**config.mk**
```make
export PLATFORM = ihp-sg13g2
export DESIGN_NAME = reset_sequencer_flat
export DESIGN_NICKNAME = d
export VERILOG_FILES = /design/src/rtl/reset_sequencer_pkg.sv /design/src/rtl/reset_sequencer_if.sv /design/src/rtl/rst_seq_chan.sv /design/src/rtl/reset_sequencer.sv /design/src/flat_wrapper.sv
export SDC_FILE = /design/constraint.sdc
export NUM_CORES = 1
export LEC_CHECK = 0
export BUFFER_PORTS_ARGS = -buffer_cell sg13g2_buf_2
export CAP_MARGIN = 10
export CORE_UTILIZATION = 45
export DETAILED_ROUTE_END_ITERATION = 7
export SKIP_LAST_GASP = 1
export SLEW_MARGIN = 40
export SYNTH_ARGS = -nofsm -noshare
export SYNTH_HDL_FRONTEND = slang
export SYNTH_SLANG_ARGS = --single-unit
```
**constraint.sdc**
```tcl
create_clock -name clk -period 2.1 [get_ports clk]
set_input_delay 0.105 -clock clk [delete_from_list [all_inputs] [get_ports clk]]
set_output_delay 0.105 -clock clk [all_outputs]
set_load 0.02 [all_outputs]
```
**src/rtl/reset_sequencer_pkg.sv**
```systemverilog
// Shared types and sizing helpers for the reset sequencer.
//   rst_seq_state_e : global sequencing FSM states
//   cnt_width       : bits needed for a down-counter loaded with max_val
//   max2            : larger of two integers
//   idx_width       : bits needed to index n channels (at least 1)
package reset_sequencer_pkg;

    typedef enum logic [1:0] {
        HOLD    = 2'd0,
        STRETCH = 2'd1,
        RELEASE = 2'd2,
        RUN     = 2'd3
    } rst_seq_state_e;

    function automatic int cnt_width(input int max_val);
        return ($clog2(max_val + 1) < 1) ? 1 : $clog2(max_val + 1);
    endfunction

    function automatic int max2(input int a, input int b);
        return (a > b) ? a : b;
    endfunction

    function automatic int idx_width(input int n);
        return (n > 1) ? $clog2(n) : 1;
    endfunction

endpackage

```
**src/rtl/reset_sequencer_if.sv**
```systemverilog
// Reset sequencer channel bundle.
//   sw_rst_req_i  : per-channel soft-reset request (requester -> sequencer)
//   rst_n_o       : sequenced active-low resets, bit 0 released first
//   rst_done_o    : global sequence complete
//   sw_rst_busy_o : per-channel soft reset in progress
// master = requester/consumer side, slave = reset_sequencer.
interface reset_sequencer_if #(
    parameter int NUM_RST = 4
) ();
    logic [NUM_RST-1:0] sw_rst_req_i;
    logic [NUM_RST-1:0] rst_n_o;
    logic               rst_done_o;
    logic [NUM_RST-1:0] sw_rst_busy_o;

    modport master (
        output sw_rst_req_i,
        input  rst_n_o,
        input  rst_done_o,
        input  sw_rst_busy_o
    );

    modport slave (
        input  sw_rst_req_i,
        output rst_n_o,
        output rst_done_o,
        output sw_rst_busy_o
    );
endinterface

```
**src/rtl/rst_seq_chan.sv**
```systemverilog
// One sequenced reset channel: holds its reset flop, soft-reset busy flop
// and soft-reset down-counter.
//   clk, rst_n_i  : clock and asynchronous active-low reset
//   release_stb   : one-cycle strobe from the global sequencer releasing this channel
//   run_en        : global sequence finished, soft resets allowed
//   sw_req        : soft-reset request, synchronous to clk
//   chan_rst_n    : registered active-low reset output
//   chan_busy     : registered soft-reset busy flag
module rst_seq_chan
    import reset_sequencer_pkg::*;
#(
    parameter int SRST_CYCLES = 8
) (
    input  logic clk,
    input  logic rst_n_i,
    input  logic release_stb,
    input  logic run_en,
    input  logic sw_req,
    output logic chan_rst_n,
    output logic chan_busy
);

    localparam int CNT_W = cnt_width(SRST_CYCLES);
    localparam logic [CNT_W-1:0] SRST_LOAD = CNT_W'(SRST_CYCLES);
    localparam logic [CNT_W-1:0] CNT_ONE   = CNT_W'(1);

    logic             rst_n_r;
    logic             busy_r;
    logic [CNT_W-1:0] cnt_r;

    // Channel reset, busy flag and soft-reset counter.
    always_ff @(posedge clk or negedge rst_n_i) begin
        if (!rst_n_i) begin
            rst_n_r <= 1'b0;
            busy_r  <= 1'b0;
            cnt_r   <= '0;
        end else if (run_en && sw_req) begin
            // A request while busy simply reloads, stretching the low time.
            rst_n_r <= 1'b0;
            busy_r  <= 1'b1;
            cnt_r   <= SRST_LOAD;
        end else if (busy_r) begin
            // Treat 0 like 1 so a corrupted counter can never wrap.
            if (cnt_r <= CNT_ONE) begin
                rst_n_r <= 1'b1;
                busy_r  <= 1'b0;
                cnt_r   <= '0;
            end else begin
                cnt_r <= cnt_r - CNT_ONE;
            end
        end else if (release_stb) begin
            rst_n_r <= 1'b1;
        end else begin
            rst_n_r <= rst_n_r;
        end
    end

    assign chan_rst_n = rst_n_r;
    assign chan_busy  = busy_r;

endmodule

```
**src/rtl/reset_sequencer.sv**
```systemverilog
// Multi-domain reset sequencer. Synchronises rst_n_i deassertion, stretches
// the reset, then releases NUM_RST channels in order with a fixed gap. Once
// the sequence completes each channel may be soft-reset independently.
//   clk     : destination clock
//   rst_n_i : asynchronous active-low reset (deassertion synchronised here)
//   bus     : slave side of reset_sequencer_if (requests in, resets/status out)
// All outputs are flop outputs.
module reset_sequencer
    import reset_sequencer_pkg::*;
#(
    parameter int SYNC_STAGES    = 3,
    parameter int NUM_RST        = 4,
    parameter int STRETCH_CYCLES = 16,
    parameter int RELEASE_GAP    = 8,
    parameter int SRST_CYCLES    = 8
) (
    input  logic             clk,
    input  logic             rst_n_i,
    reset_sequencer_if.slave bus
);

    localparam int SEQ_CNT_W = cnt_width(max2(STRETCH_CYCLES, RELEASE_GAP));
    localparam int IDX_W     = idx_width(NUM_RST);

    localparam logic [SEQ_CNT_W-1:0] STRETCH_LOAD = SEQ_CNT_W'(STRETCH_CYCLES);
    localparam logic [SEQ_CNT_W-1:0] GAP_LOAD     = SEQ_CNT_W'(RELEASE_GAP);
    localparam logic [SEQ_CNT_W-1:0] CNT_ONE      = SEQ_CNT_W'(1);
    localparam logic [IDX_W-1:0]     IDX_ONE      = IDX_W'(1);
    localparam logic [IDX_W-1:0]     LAST_IDX     = IDX_W'(NUM_RST - 1);
    localparam logic [NUM_RST-1:0]   CHAN_ONE     = NUM_RST'(1);

    (* ASYNC_REG = "TRUE" *) logic [SYNC_STAGES-1:0] sync_r;

    rst_seq_state_e       state_r;
    rst_seq_state_e       state_s;
    logic [SEQ_CNT_W-1:0] cnt_r;
    logic [SEQ_CNT_W-1:0] cnt_s;
    logic [IDX_W-1:0]     idx_r;
    logic [IDX_W-1:0]     idx_s;
    logic                 done_r;
    logic                 fire_s;
    logic                 sync_setting_s;
    logic [NUM_RST-1:0]   release_s;
    logic                 run_en_s;
    logic [NUM_RST-1:0]   chan_rst_n_s;
    logic [NUM_RST-1:0]   chan_busy_s;

    // Deassertion synchroniser; the last stage is rst_n_sync.
    always_ff @(posedge clk or negedge rst_n_i) begin
        if (!rst_n_i) begin
            sync_r <= '0;
        end else begin
            sync_r <= {sync_r[SYNC_STAGES-2:0], 1'b1};
        end
    end

    // The stage feeding rst_n_sync: HOLD is left on the very edge that sets
    // rst_n_sync, so the stretch is counted from that edge.
    assign sync_setting_s = sync_r[SYNC_STAGES-2];

    // The active stretch/gap interval ends on this edge.
    assign fire_s = ((state_r == STRETCH) || (state_r == RELEASE)) && (cnt_r == CNT_ONE);

    // FSM state, stretch/gap counter and channel index.
    always_ff @(posedge clk or negedge rst_n_i) begin
        if (!rst_n_i) begin
            state_r <= HOLD;
            cnt_r   <= '0;
            idx_r   <= '0;
        end else begin
            state_r <= state_s;
            cnt_r   <= cnt_s;
            idx_r   <= idx_s;
        end
    end

    // Next-state logic.
    always_comb begin
        state_s = state_r;
        cnt_s   = cnt_r;
        idx_s   = idx_r;
        case (state_r)
            HOLD: begin
                if (sync_setting_s) begin
                    state_s = STRETCH;
                    cnt_s   = STRETCH_LOAD;
                end else begin
                    state_s = HOLD;
                end
            end
            STRETCH: begin
                if (fire_s) begin
                    cnt_s = GAP_LOAD;
                    if (NUM_RST == 1) begin
                        state_s = RUN;
                    end else begin
                        state_s = RELEASE;
                        idx_s   = IDX_ONE;
                    end
                end else begin
                    cnt_s = (cnt_r != '0) ? (cnt_r - CNT_ONE) : '0;
                end
            end
            RELEASE: begin
                if (fire_s) begin
                    cnt_s = GAP_LOAD;
                    if (idx_r == LAST_IDX) begin
                        state_s = RUN;
                    end else begin
                        idx_s = idx_r + IDX_ONE;
                    end
                end else begin
                    cnt_s = (cnt_r != '0) ? (cnt_r - CNT_ONE) : '0;
                end
            end
            RUN: begin
                state_s = RUN;
            end
            default: begin
                state_s = HOLD;
                cnt_s   = '0;
                idx_s   = '0;
            end
        endcase
    end

    // Release strobe for the indexed channel and soft-reset enable.
    always_comb begin
        release_s = '0;
        run_en_s  = 1'b0;
        if (fire_s) begin
            release_s = CHAN_ONE << idx_r;
        end else begin
            release_s = '0;
        end
        run_en_s = (state_r == RUN);
    end

    // Done rises one edge after the last channel is released.
    always_ff @(posedge clk or negedge rst_n_i) begin
        if (!rst_n_i) begin
            done_r <= 1'b0;
        end else begin
            done_r <= (state_r == RUN);
        end
    end

    for (genvar i = 0; i < NUM_RST; i++) begin : g_chan
        rst_seq_chan #(
            .SRST_CYCLES (SRST_CYCLES)
        ) u_chan (
            .clk         (clk),
            .rst_n_i     (rst_n_i),
            .release_stb (release_s[i]),
            .run_en      (run_en_s),
            .sw_req      (bus.sw_rst_req_i[i]),
            .chan_rst_n  (chan_rst_n_s[i]),
            .chan_busy   (chan_busy_s[i])
        );
    end

    assign bus.rst_n_o       = chan_rst_n_s;
    assign bus.sw_rst_busy_o = chan_busy_s;
    assign bus.rst_done_o    = done_r;

endmodule
```
**src/flat_wrapper.sv**
```systemverilog
// flat-port wrapper written by rule: the top's interface ports become plain ports
module reset_sequencer_flat import reset_sequencer_pkg::*;
#(
    parameter int SYNC_STAGES    = 3,
    parameter int NUM_RST        = 4,
    parameter int STRETCH_CYCLES = 16,
    parameter int RELEASE_GAP    = 8,
    parameter int SRST_CYCLES    = 8
)
  (clk, rst_n_i, bus_sw_rst_req_i, bus_rst_n_o, bus_rst_done_o, bus_sw_rst_busy_o);
  reset_sequencer_if #(.NUM_RST(NUM_RST)) bus_i ();
  input  logic clk;
  input  logic rst_n_i;
  input wire logic [$bits(bus_i.sw_rst_req_i)-1:0] bus_sw_rst_req_i;
  output wire logic [$bits(bus_i.rst_n_o)-1:0] bus_rst_n_o;
  output wire logic [$bits(bus_i.rst_done_o)-1:0] bus_rst_done_o;
  output wire logic [$bits(bus_i.sw_rst_busy_o)-1:0] bus_sw_rst_busy_o;
  assign bus_i.sw_rst_req_i = bus_sw_rst_req_i;
  assign bus_rst_n_o = bus_i.rst_n_o;
  assign bus_rst_done_o = bus_i.rst_done_o;
  assign bus_sw_rst_busy_o = bus_i.sw_rst_busy_o;
  reset_sequencer #(.SYNC_STAGES(SYNC_STAGES), .NUM_RST(NUM_RST), .STRETCH_CYCLES(STRETCH_CYCLES), .RELEASE_GAP(RELEASE_GAP), .SRST_CYCLES(SRST_CYCLES)) u_core (.clk(clk), .rst_n_i(rst_n_i), .bus(bus_i));
endmodule
```
==> reports/metrics.yaml, run 1 <==
finalCritPeriodShare_pct: 55.42
first_iter_violations: 63
fin_nets: 205
antenna_cells: 0
hold_class: "in2reg"
crit_fanout: 7
syn2layout_area_growth_pct: 6.366
vias: 1368
wl_metal4_um: 223
clk_path_buf_depth: 2
crit_cells: 6
status: "completed"
syn_nets: 184
drc: 0
dieArea_mm2: 0.01404
rows: 21
antenna_found_initial: 0
ys_warn_count: 1
hold_end: "u_core.g_chan[1].u_chan.cnt_r[1]"
netlist_area_mm2: 0.003135
p_leak_nw: 219.2
path_delay_family: "buffers and inverters"
detailed_place_hpwl_um: 3562
post_cts.repair.setup_buffers: 0
layout-drive-gt1-share_pct: 11.94
core_area_mm2: 0.006592
yosysMostFrequentCell: "dfrbpq_1"
io_pins: 15
total_power_mw: 2.598
path_class: "reg2reg"
path_common_cell: "buf_1"
metal2_length_um: 2561
syn_avg_cell_area_um2: 17.61
wire_per_inst_um: 24.08
holdCritStartpoint: "bus_sw_rst_req_i[1]"
yosys.area.top_type: "dfrbpq_1"
synth_cell_types: 27
fin_ws_ns: 0.9362
synth_area_leaders: "dfrbpq_1, nor3_1, o21ai_1"
dieWidth_um: 118.5
r2r_slack_ns: 0.94
cts.reportedPaths.clkPinSlew_ns: 0.04
crit_arrival_ns: 1.27
finalHoldViolations: 0
fmax_mhz: 859.3
synth_top_area_share_pct: 56.25
start_kind: "register"
whs_path_depth: 2
rsz0062_at_grt: "no"
cts_buffers: 9
port_buffers: 14
path_buf_inv: 3
r2r_start: "u_core.state_r[0]"
drv_cap: 0
htreeDepth: 3
setup_tns_ns: 0
yosys_register_bits: 36
max_slew.worst_pin.slew_ns: 0.3339
route.metal3.wl_um: 2054
path_cells: "buf_1 -> nand2_1 -> inv_1 -> buf_1 -> and2_1 -> nor2_1"
first_global_vias: 1354
overflow: 0
irDropWorstVdd_uv: 7198
grt_pass1_wl_um: 8280
place_ws_ns: 0.9653
via_per_inst: 6.806
slew_viol_final: 0
fin_crit_ns: 1.164
place_area_mm2: 0.003182
insertion_delay_ns: 0.22
drt-pass1-iter-count: 4
reg2reg_depth: 6
start_util_pct: 47.56
setup-violations-final: 0
endpoint_kind: "register"
place_congestion: 0.4755
grt_max_degree: 9
worst_path_max_delay_cell: "dfrbpq_1"
required_ns: 2.20
reg2reg_to: "u_core.g_chan[3].u_chan.cnt_r[0]"
ys_seq_area_share_pct: 56.25
whs_ns: 0.05169
drv_fanout: 0
taps: 0
slew_headroom_pct: 86.68
ctsResizeCount: 0
syn_inst: 178
totalWireLength_um: 4840
cts_root_buf: "buf_4"
ys.flop_type: "dfrbpq_1"
cts_tree: "done"
postCtsHoldBufs: 0
postRouteAntennaNets: 0
clock_skew_ns: 0.005443
grt.total_usage_pct: 5.331
max_stage_delay_ns: 0.21
powerDensity_mw_per_mm2: 779.0
chipHeight_um: 118.5
synth_common_cells: "dfrbpq_1, nor3_1, nor2_1, o21ai_1, a21oi_1"
design_area_mm2: 0.003335
clock_sinks: 36
[layout by cell type, fill, tap and decap left out]
master and instances:
dfrbpq_1 36, nor3_1 19, o21ai_1 16, nor2_1 16, buf_2 14, inv_1 13, a21oi_1 13, nand2_1 11
buf_4 9, buf_1 8, nand2b_1 6, and2_1 5, mux2_1 5, a21o_1 5, or4_1 4, nor4_1 4
or2_1 3, a22oi_1 3, a221oi_1 2, nand3_1 2, nor4_2 1, xnor2_1 1, nor2b_1 1, nand4_1 1
nand3b_1 1, xor2_1 1, tiehi 1
[per-stage QoR]
stage	util, %	std cells
2_1_floorplan	-	178
6_report	50.59	201
5_1_grt	50.59	201
3_3_place_gp	48.28	188
3_5_place_dp	48.28	188
4_1_cts	50.59	201
[sequential cells by signal (all words and copies together) (netlist names)]
name	count
u_core.bus.rst_done_o	1
u_core.cnt_r	5
u_core.g_chan.u_chan.chan_busy	4
u_core.g_chan.u_chan.chan_rst_n	4
u_core.g_chan.u_chan.cnt_r	16
u_core.idx_r	2
u_core.state_r	2
u_core.sync_r	2
[worst max-delay path by stage]
stage                            from                                 end  slack (ns)
floorplan             u_core.cnt_r[3]                     u_core.idx_r[0]        1.22
global placement    u_core.state_r[0]  u_core.g_chan[3].u_chan.chan_rst_n         1.0
detailed placement  u_core.state_r[0]    u_core.g_chan[3].u_chan.cnt_r[2]        0.97
CTS                 u_core.state_r[0]    u_core.g_chan[3].u_chan.cnt_r[2]        0.94
global route        u_core.state_r[0]    u_core.g_chan[3].u_chan.cnt_r[2]        0.84
finish              u_core.state_r[0]    u_core.g_chan[3].u_chan.cnt_r[0]        0.94
[final cells by class]
| type | count | area [µm²] |
|---|---|---|
| Fill cell | 381 | 3257 |
| Sequential cell | 36 | 1764 |
| Clock inverter | 4 | 21.77 |
| Timing Repair Buffer | 22 | 185.1 |
| Multi-Input combinational cell | 120 | 1178 |
| Clock buffer | 9 | 130.6 |
| Inverter | 9 | 48.99 |
| Tie cell | 1 | 7.258 |
[per-layer routing]
metal   global-route usage [%]  part of all wire (%)  vias up
Metal1                       -                     -      691
Metal2                   14.13                    53      624
Metal3                   7.964                    42       53
Metal4                       0                   4.6        0
Metal5                       0                     0        -
[power breakdown]
group / switching [mW] / internal (mW) / total [mW]
logic: 0.442 / 0.334 / 0.776
registers: 0.174 / 1.33 / 1.50
clock network: 0.156 / 0.163 / 0.318
[kinds of logic after synthesis]
group           after synthesis  synth area share, %
other cells                   1               0.2315
simple gates                 74                21.35
compound gates               39                12.38
flops                        36                56.25
xor+xnor                      2               0.9260
buf+inv                      21                5.961
mux                           5                2.894
No activity file was read; power rests on OpenSTA's default activity.
==> inputs of run 2 (changes only) <==
Settings changed: ABC_AREA from default to 1.
Clock period 2.1 ns to 1.2 ns, I/O delays scaled along.
==> run 2 against run 1 <==
  * Die area is 2.5% higher
  * Via count is 4.0% lower
  * Synthesized cell count is 17% higher
  * Count of clock-buffer cells in the layout stayed put
  * Register-to-register slack worse by 0.82 ns
  * Sequential share of layout area is 2.5 points lower
  * First-iteration DRC count is 21% lower
  * Worst hold slack worse by 0.0013 ns
  * Clock skew is 0.0046 ns higher
  * Total power is 70% higher
  * Final area is 5.1% higher
==> reports/metrics.yaml, run 2 <==
grt_max_degree: 9
crit_cells: 9
fmax_mhz: 926.8
drc: 0
multi_input_area_mm2: 0.001239
final_cell_mix: "nand2_1, dfrbpq_1, o21ai_1"
synth_common_cells: "nand2_1, dfrbpq_1, o21ai_1, inv_1, nor2_1"
post_cts.repair.setup_buffers: 0
top_regs: "u_core.g_chan.u_chan.cnt_r x16, u_core.cnt_r x5"
hold_class: "in2async"
utilization_pct: 49.87
ys_seq_area_share_pct: 54.30
crit_arrival_ns: 1.17
htreeDepth: 3
setup_tns_ns: 0
yosys.area.top_type: "dfrbpq_1"
regArea_mm2: 0.001764
first_iter_violations: 50
start_util_pct: 46.23
place_congestion: 0.4641
via_per_inst: 5.587
yosysMostFrequentCell: "nand2_1"
core_area_mm2: 0.007025
netlist_area_mm2: 0.003248
synthXorXnorAreaFrac_pct: 2.682
drv_cap: 0
top_register: "u_core.g_chan.u_chan.cnt_r"
synth_area_leaders: "dfrbpq_1, nand2_1, o21ai_1"
synth_compound_area_share_pct: 12.46
irDropWorstVdd_uv: 14630
cts.reportedPaths.clkPinSlew_ns: 0.05
route.metal3.wl_um: 1927
fin_crit_ns: 1.079
synth_top_area_share_pct: 54.30
dieArea_mm2: 0.01439
syn_inst: 209
ys.flop_type: "dfrbpq_1"
dp_cells: 222
postRouteAntennaNets: 0
max_slew.worst_pin.slew_ns: 0.2219
syn_nets: 215
synth_simple_gate_area_share_pct: 23.02
drv_fanout: 0
grt_pass1_wl_um: 7632
crit_fanout: 8
first_global_vias: 1314
cts_buffers: 9
synth.area.mux_share_pct: 0
port_buffers: 14
drt-pass1-iter-count: 4
fillCellCount: 419
required_ns: 1.29
fin_nets: 239
insertion_delay_ns: 0.23
finalHoldViolations: 0
ys_warn_count: 1
worst_path_max_delay_cell: "dfrbpq_1"
clk_path_buf_depth: 2
vias: 1313
totalWireLength_um: 4565
path_buf_inv: 4
slew_headroom_pct: 91.15
cts_root_buf: "buf_4"
setup-violations-final: 0
status: "completed"
wl_metal4_um: 133
io_pins: 15
antenna_found_initial: 0
p_leak_nw: 234.8
slew_viol_final: 0
taps: 0
path_cells: "inv_2 -> nor2_2 -> inv_2 -> nand2_2 -> inv_4 -> o21ai_1 -> buf_1 -> nand3_1 -> o21ai_1"
endpoint_kind: "register"
synth_comb_area_leader: "simple AND/OR/NAND/NOR gates"
fin_cells: 235
grt.total_usage_pct: 4.959
detailed_place_hpwl_um: 3429
ctsResizeCount: 0
rsz0062_at_grt: "no"
syn2layout_area_growth_pct: 7.877
clock_skew_ns: 0.01005
layout_commonest_cell: "nand2_1"
start_kind: "register"
path_delay_family: "buffers and inverters"
largest_reg_flops: 16
metal2_length_um: 2504
max_stage_delay_ns: 0.24
powerDensity_mw_per_mm2: 1260
chipHeight_um: 120.0
antenna_cells: 0
layout-drive-gt1-share_pct: 14.04
rows: 22
reg2reg_depth: 9
postCtsHoldBufs: 0
syn_avg_cell_area_um2: 15.54
finalCritPeriodShare_pct: 89.91
cts_tree: "done"
wire_per_inst_um: 19.43
overflow: 0
path_class: "reg2reg"
yosys_register_bits: 36
clock_sinks: 36
synth_cell_types: 22
dieWidth_um: 120.0
## run 2: cell count changes in the layout (fill, tap and decap cells not counted), moves of 6 or more
cell and change:
nand2_1 +26, nor3_1 -13, o21ai_1 +12, inv_1 +11, a21oi_1 -9, nand3_1 +6
## run 2: final cells by class
class	count	area share (%)
tie cells	1	0.2071
inverters	26	4.454
clock inverters	4	0.6214
repair buffers	22	5.282
multi-input cells	137	35.37
clock buffers	9	3.729
flip-flops and latches	36	50.34
## run 2: kinds of logic (layout without fill, tap and decap cells)
family	Yosys count	count (layout)
flops	36	36
simple gates	90	90
xor+xnor	6	6
other cells	1	1
buf+inv	35	61
compound gates	41	41
## run 2: path summary, 6_finish.rpt
kind / from / end / slack (ns)
setup / recovery: u_core.state_r[0] / u_core.cnt_r[2] / 0.12
max in group asynchronous: rst_n_i / u_core.g_chan[0].u_chan.cnt_r[2] / 0.75
setup reg to reg: u_core.state_r[0] / u_core.cnt_r[2] / 0.12
hold / removal: rst_n_i / u_core.bus.rst_done_o / 0.05
hold reg to reg: u_core.sync_r[0] / u_core.sync_r[1] / 0.19
min in group clk: bus_sw_rst_req_i[1] / u_core.g_chan[1].u_chan.cnt_r[3] / 0.11
## run 2: report_power, final
group          internal, mW  total, mW  switching, mW
sequential             2.30       2.56          0.257
clock                 0.284      0.562          0.277
combinational         0.548       1.29          0.746
## run 2: metal layers
layer | global-route usage [%] | part of all wire [%]
Metal2 | 12.35 | 55
Metal3 | 7.875 | 42
Metal4 | 0.1664 | 2.9
Metal5 | 0 | 0
## run 2: metrics by stage
stage	area, µm²	setup WS, ns	power, mW	hold WS (ns)
after CTS	3504	0.1417	4.448	0.04525
final	3504	0.1211	4.416	0.05038
after floorplan	3248	0.3265	3.607	0.1570
after detailed placement	3351	0.1576	3.876	0.1895
after global placement	3351	0.2007	3.861	0.1865
after global routing	3504	0.04526	4.720	0.03533
==> inputs of run 3 (changes only) <==
Settings changed: PLACE_DENSITY from default to 0.63.
==> run 3 against run 2 <==
  * Core utilization unchanged
  * Non-clock buffer count unchanged
  * First-iteration DRC count is 36% lower
  * Combinational power is essentially flat
  * Largest cell class unchanged
==> reports/metrics.yaml, run 3 (synthesized netlist as in run 2, its figures left out) <==
rsz0062_at_grt: "no"
detailed_place_hpwl_um: 3179
final_cell_mix: "nand2_1, dfrbpq_1, o21ai_1"
fin_cells: 235
reg2reg_to: "u_core.cnt_r[4]"
first_global_vias: 1317
grt.total_usage_pct: 4.642
whs_ns: 0.06871
slew_viol_final: 0
place_area_mm2: 0.003351
multi_input_area_mm2: 0.001239
fmax_mhz: 961.3
finalHoldViolations: 0
largest_reg_flops: 16
first_iter_violations: 32
required_ns: 1.30
grt_pass1_wl_um: 7286
crit_fanout: 8
dieWidth_um: 120.0
place_congestion: 0.4546
postRouteAntennaNets: 0
top_register: "u_core.g_chan.u_chan.cnt_r"
cts.reportedPaths.clkPinSlew_ns: 0.04
wl_metal4_um: 46
rows: 22
fin_nets: 239
port_buffers: 14
regArea_mm2: 0.001764
io_pins: 15
cts_root_buf: "buf_4"
fillCellCount: 420
status: "completed"
finalCritPeriodShare_pct: 86.69
r2r_slack_ns: 0.16
ctsResizeCount: 0
top_regs: "u_core.g_chan.u_chan.cnt_r x16, u_core.cnt_r x5"
clock_skew_ns: 0.003427
layout-drive-gt1-share_pct: 14.04
overflow: 0
insertion_delay_ns: 0.22
taps: 0
syn2layout_area_growth_pct: 7.877
p_leak_nw: 233.6
fin_crit_ns: 1.040
irDropWorstVdd_uv: 29010
dieArea_mm2: 0.01439
max_slew.worst_pin.slew_ns: 0.3440
via_per_inst: 5.489
metal2_length_um: 2273
drv_cap: 0
start_kind: "register"
layout_commonest_cell: "nand2_1"
grt_max_degree: 9
chipHeight_um: 120.0
design_area_mm2: 0.003504
clock_sinks: 36
core_area_mm2: 0.007025
dp_cells: 222
wire_per_inst_um: 18.06
r2r_start: "u_core.state_r[0]"
drc: 0
setup-violations-final: 0
cts_buffers: 9
powerDensity_mw_per_mm2: 1253
setup_tns_ns: 0
post_cts.repair.setup_buffers: 0
drt-pass1-iter-count: 4
antenna_cells: 0
path_class: "reg2reg"
route.metal3.wl_um: 1924
crit_arrival_ns: 1.14
cts_tree: "done"
antenna_found_initial: 0
hold_class: "in2async"
htreeDepth: 3
utilization_pct: 49.87
start_util_pct: 46.23
totalWireLength_um: 4244
clk_path_buf_depth: 2
slew_headroom_pct: 86.28
vias: 1290
drv_fanout: 0
reg2reg_depth: 9
endpoint_kind: "register"
postCtsHoldBufs: 0
## run 3: metrics by stage
step | power (mW) | worst slack [ns]
floorplan | 3.607 | 0.3265
global placement | 3.855 | 0.2038
detailed placement | 3.868 | 0.1835
CTS | 4.429 | 0.1684
global route | 4.696 | 0.07246
finish | 4.391 | 0.1597
## run 3: how the worst max path moves through the flow
stage / start / to / slack (ns) / depth (start not counted)
floorplan: u_core.state_r[1] / u_core.cnt_r[0] / 0.33 / 9
global route: u_core.state_r[0] / u_core.cnt_r[4] / 0.07 / 9
detailed placement: u_core.state_r[0] / u_core.cnt_r[4] / 0.18 / 9
global placement: u_core.state_r[0] / u_core.cnt_r[4] / 0.20 / 9
finish: u_core.state_r[0] / u_core.cnt_r[4] / 0.16 / 9
CTS: u_core.state_r[0] / u_core.cnt_r[4] / 0.17 / 9
## run 3: area by class of cell
cell class,count,share of cell area [%]
Multi-Input combinational cell,137,35.37
Inverter,26,4.454
Clock buffer,9,3.729
Clock inverter,4,0.6214
Timing Repair Buffer,22,5.282
Sequential cell,36,50.34
Tie cell,1,0.2071
## run 3: critical path, stage by stage, from the launching register on
cell,delay (ns)
dfrbpq_1,0.24
inv_2,0.05
nor2_2,0.08
inv_2,0.04
nand2_2,0.07
inv_4,0.04
o21ai_1,0.14
buf_1,0.16
o21ai_1,0.05
o21ai_1,0.04
## run 3: power breakdown
group          switching, mW  internal [mW]  total (mW)
Clock                  0.266          0.284       0.550
Combinational          0.740          0.549        1.29
Sequential             0.249           2.30        2.55
## run 3: layer usage
metal	share of wire [%]	GRT usage [%]	vias to the layer above
Metal5	0	0	-
Metal4	1.1	0	0
Metal3	45	7.547	12
Metal2	54	11.48	532
Metal1	-	-	746
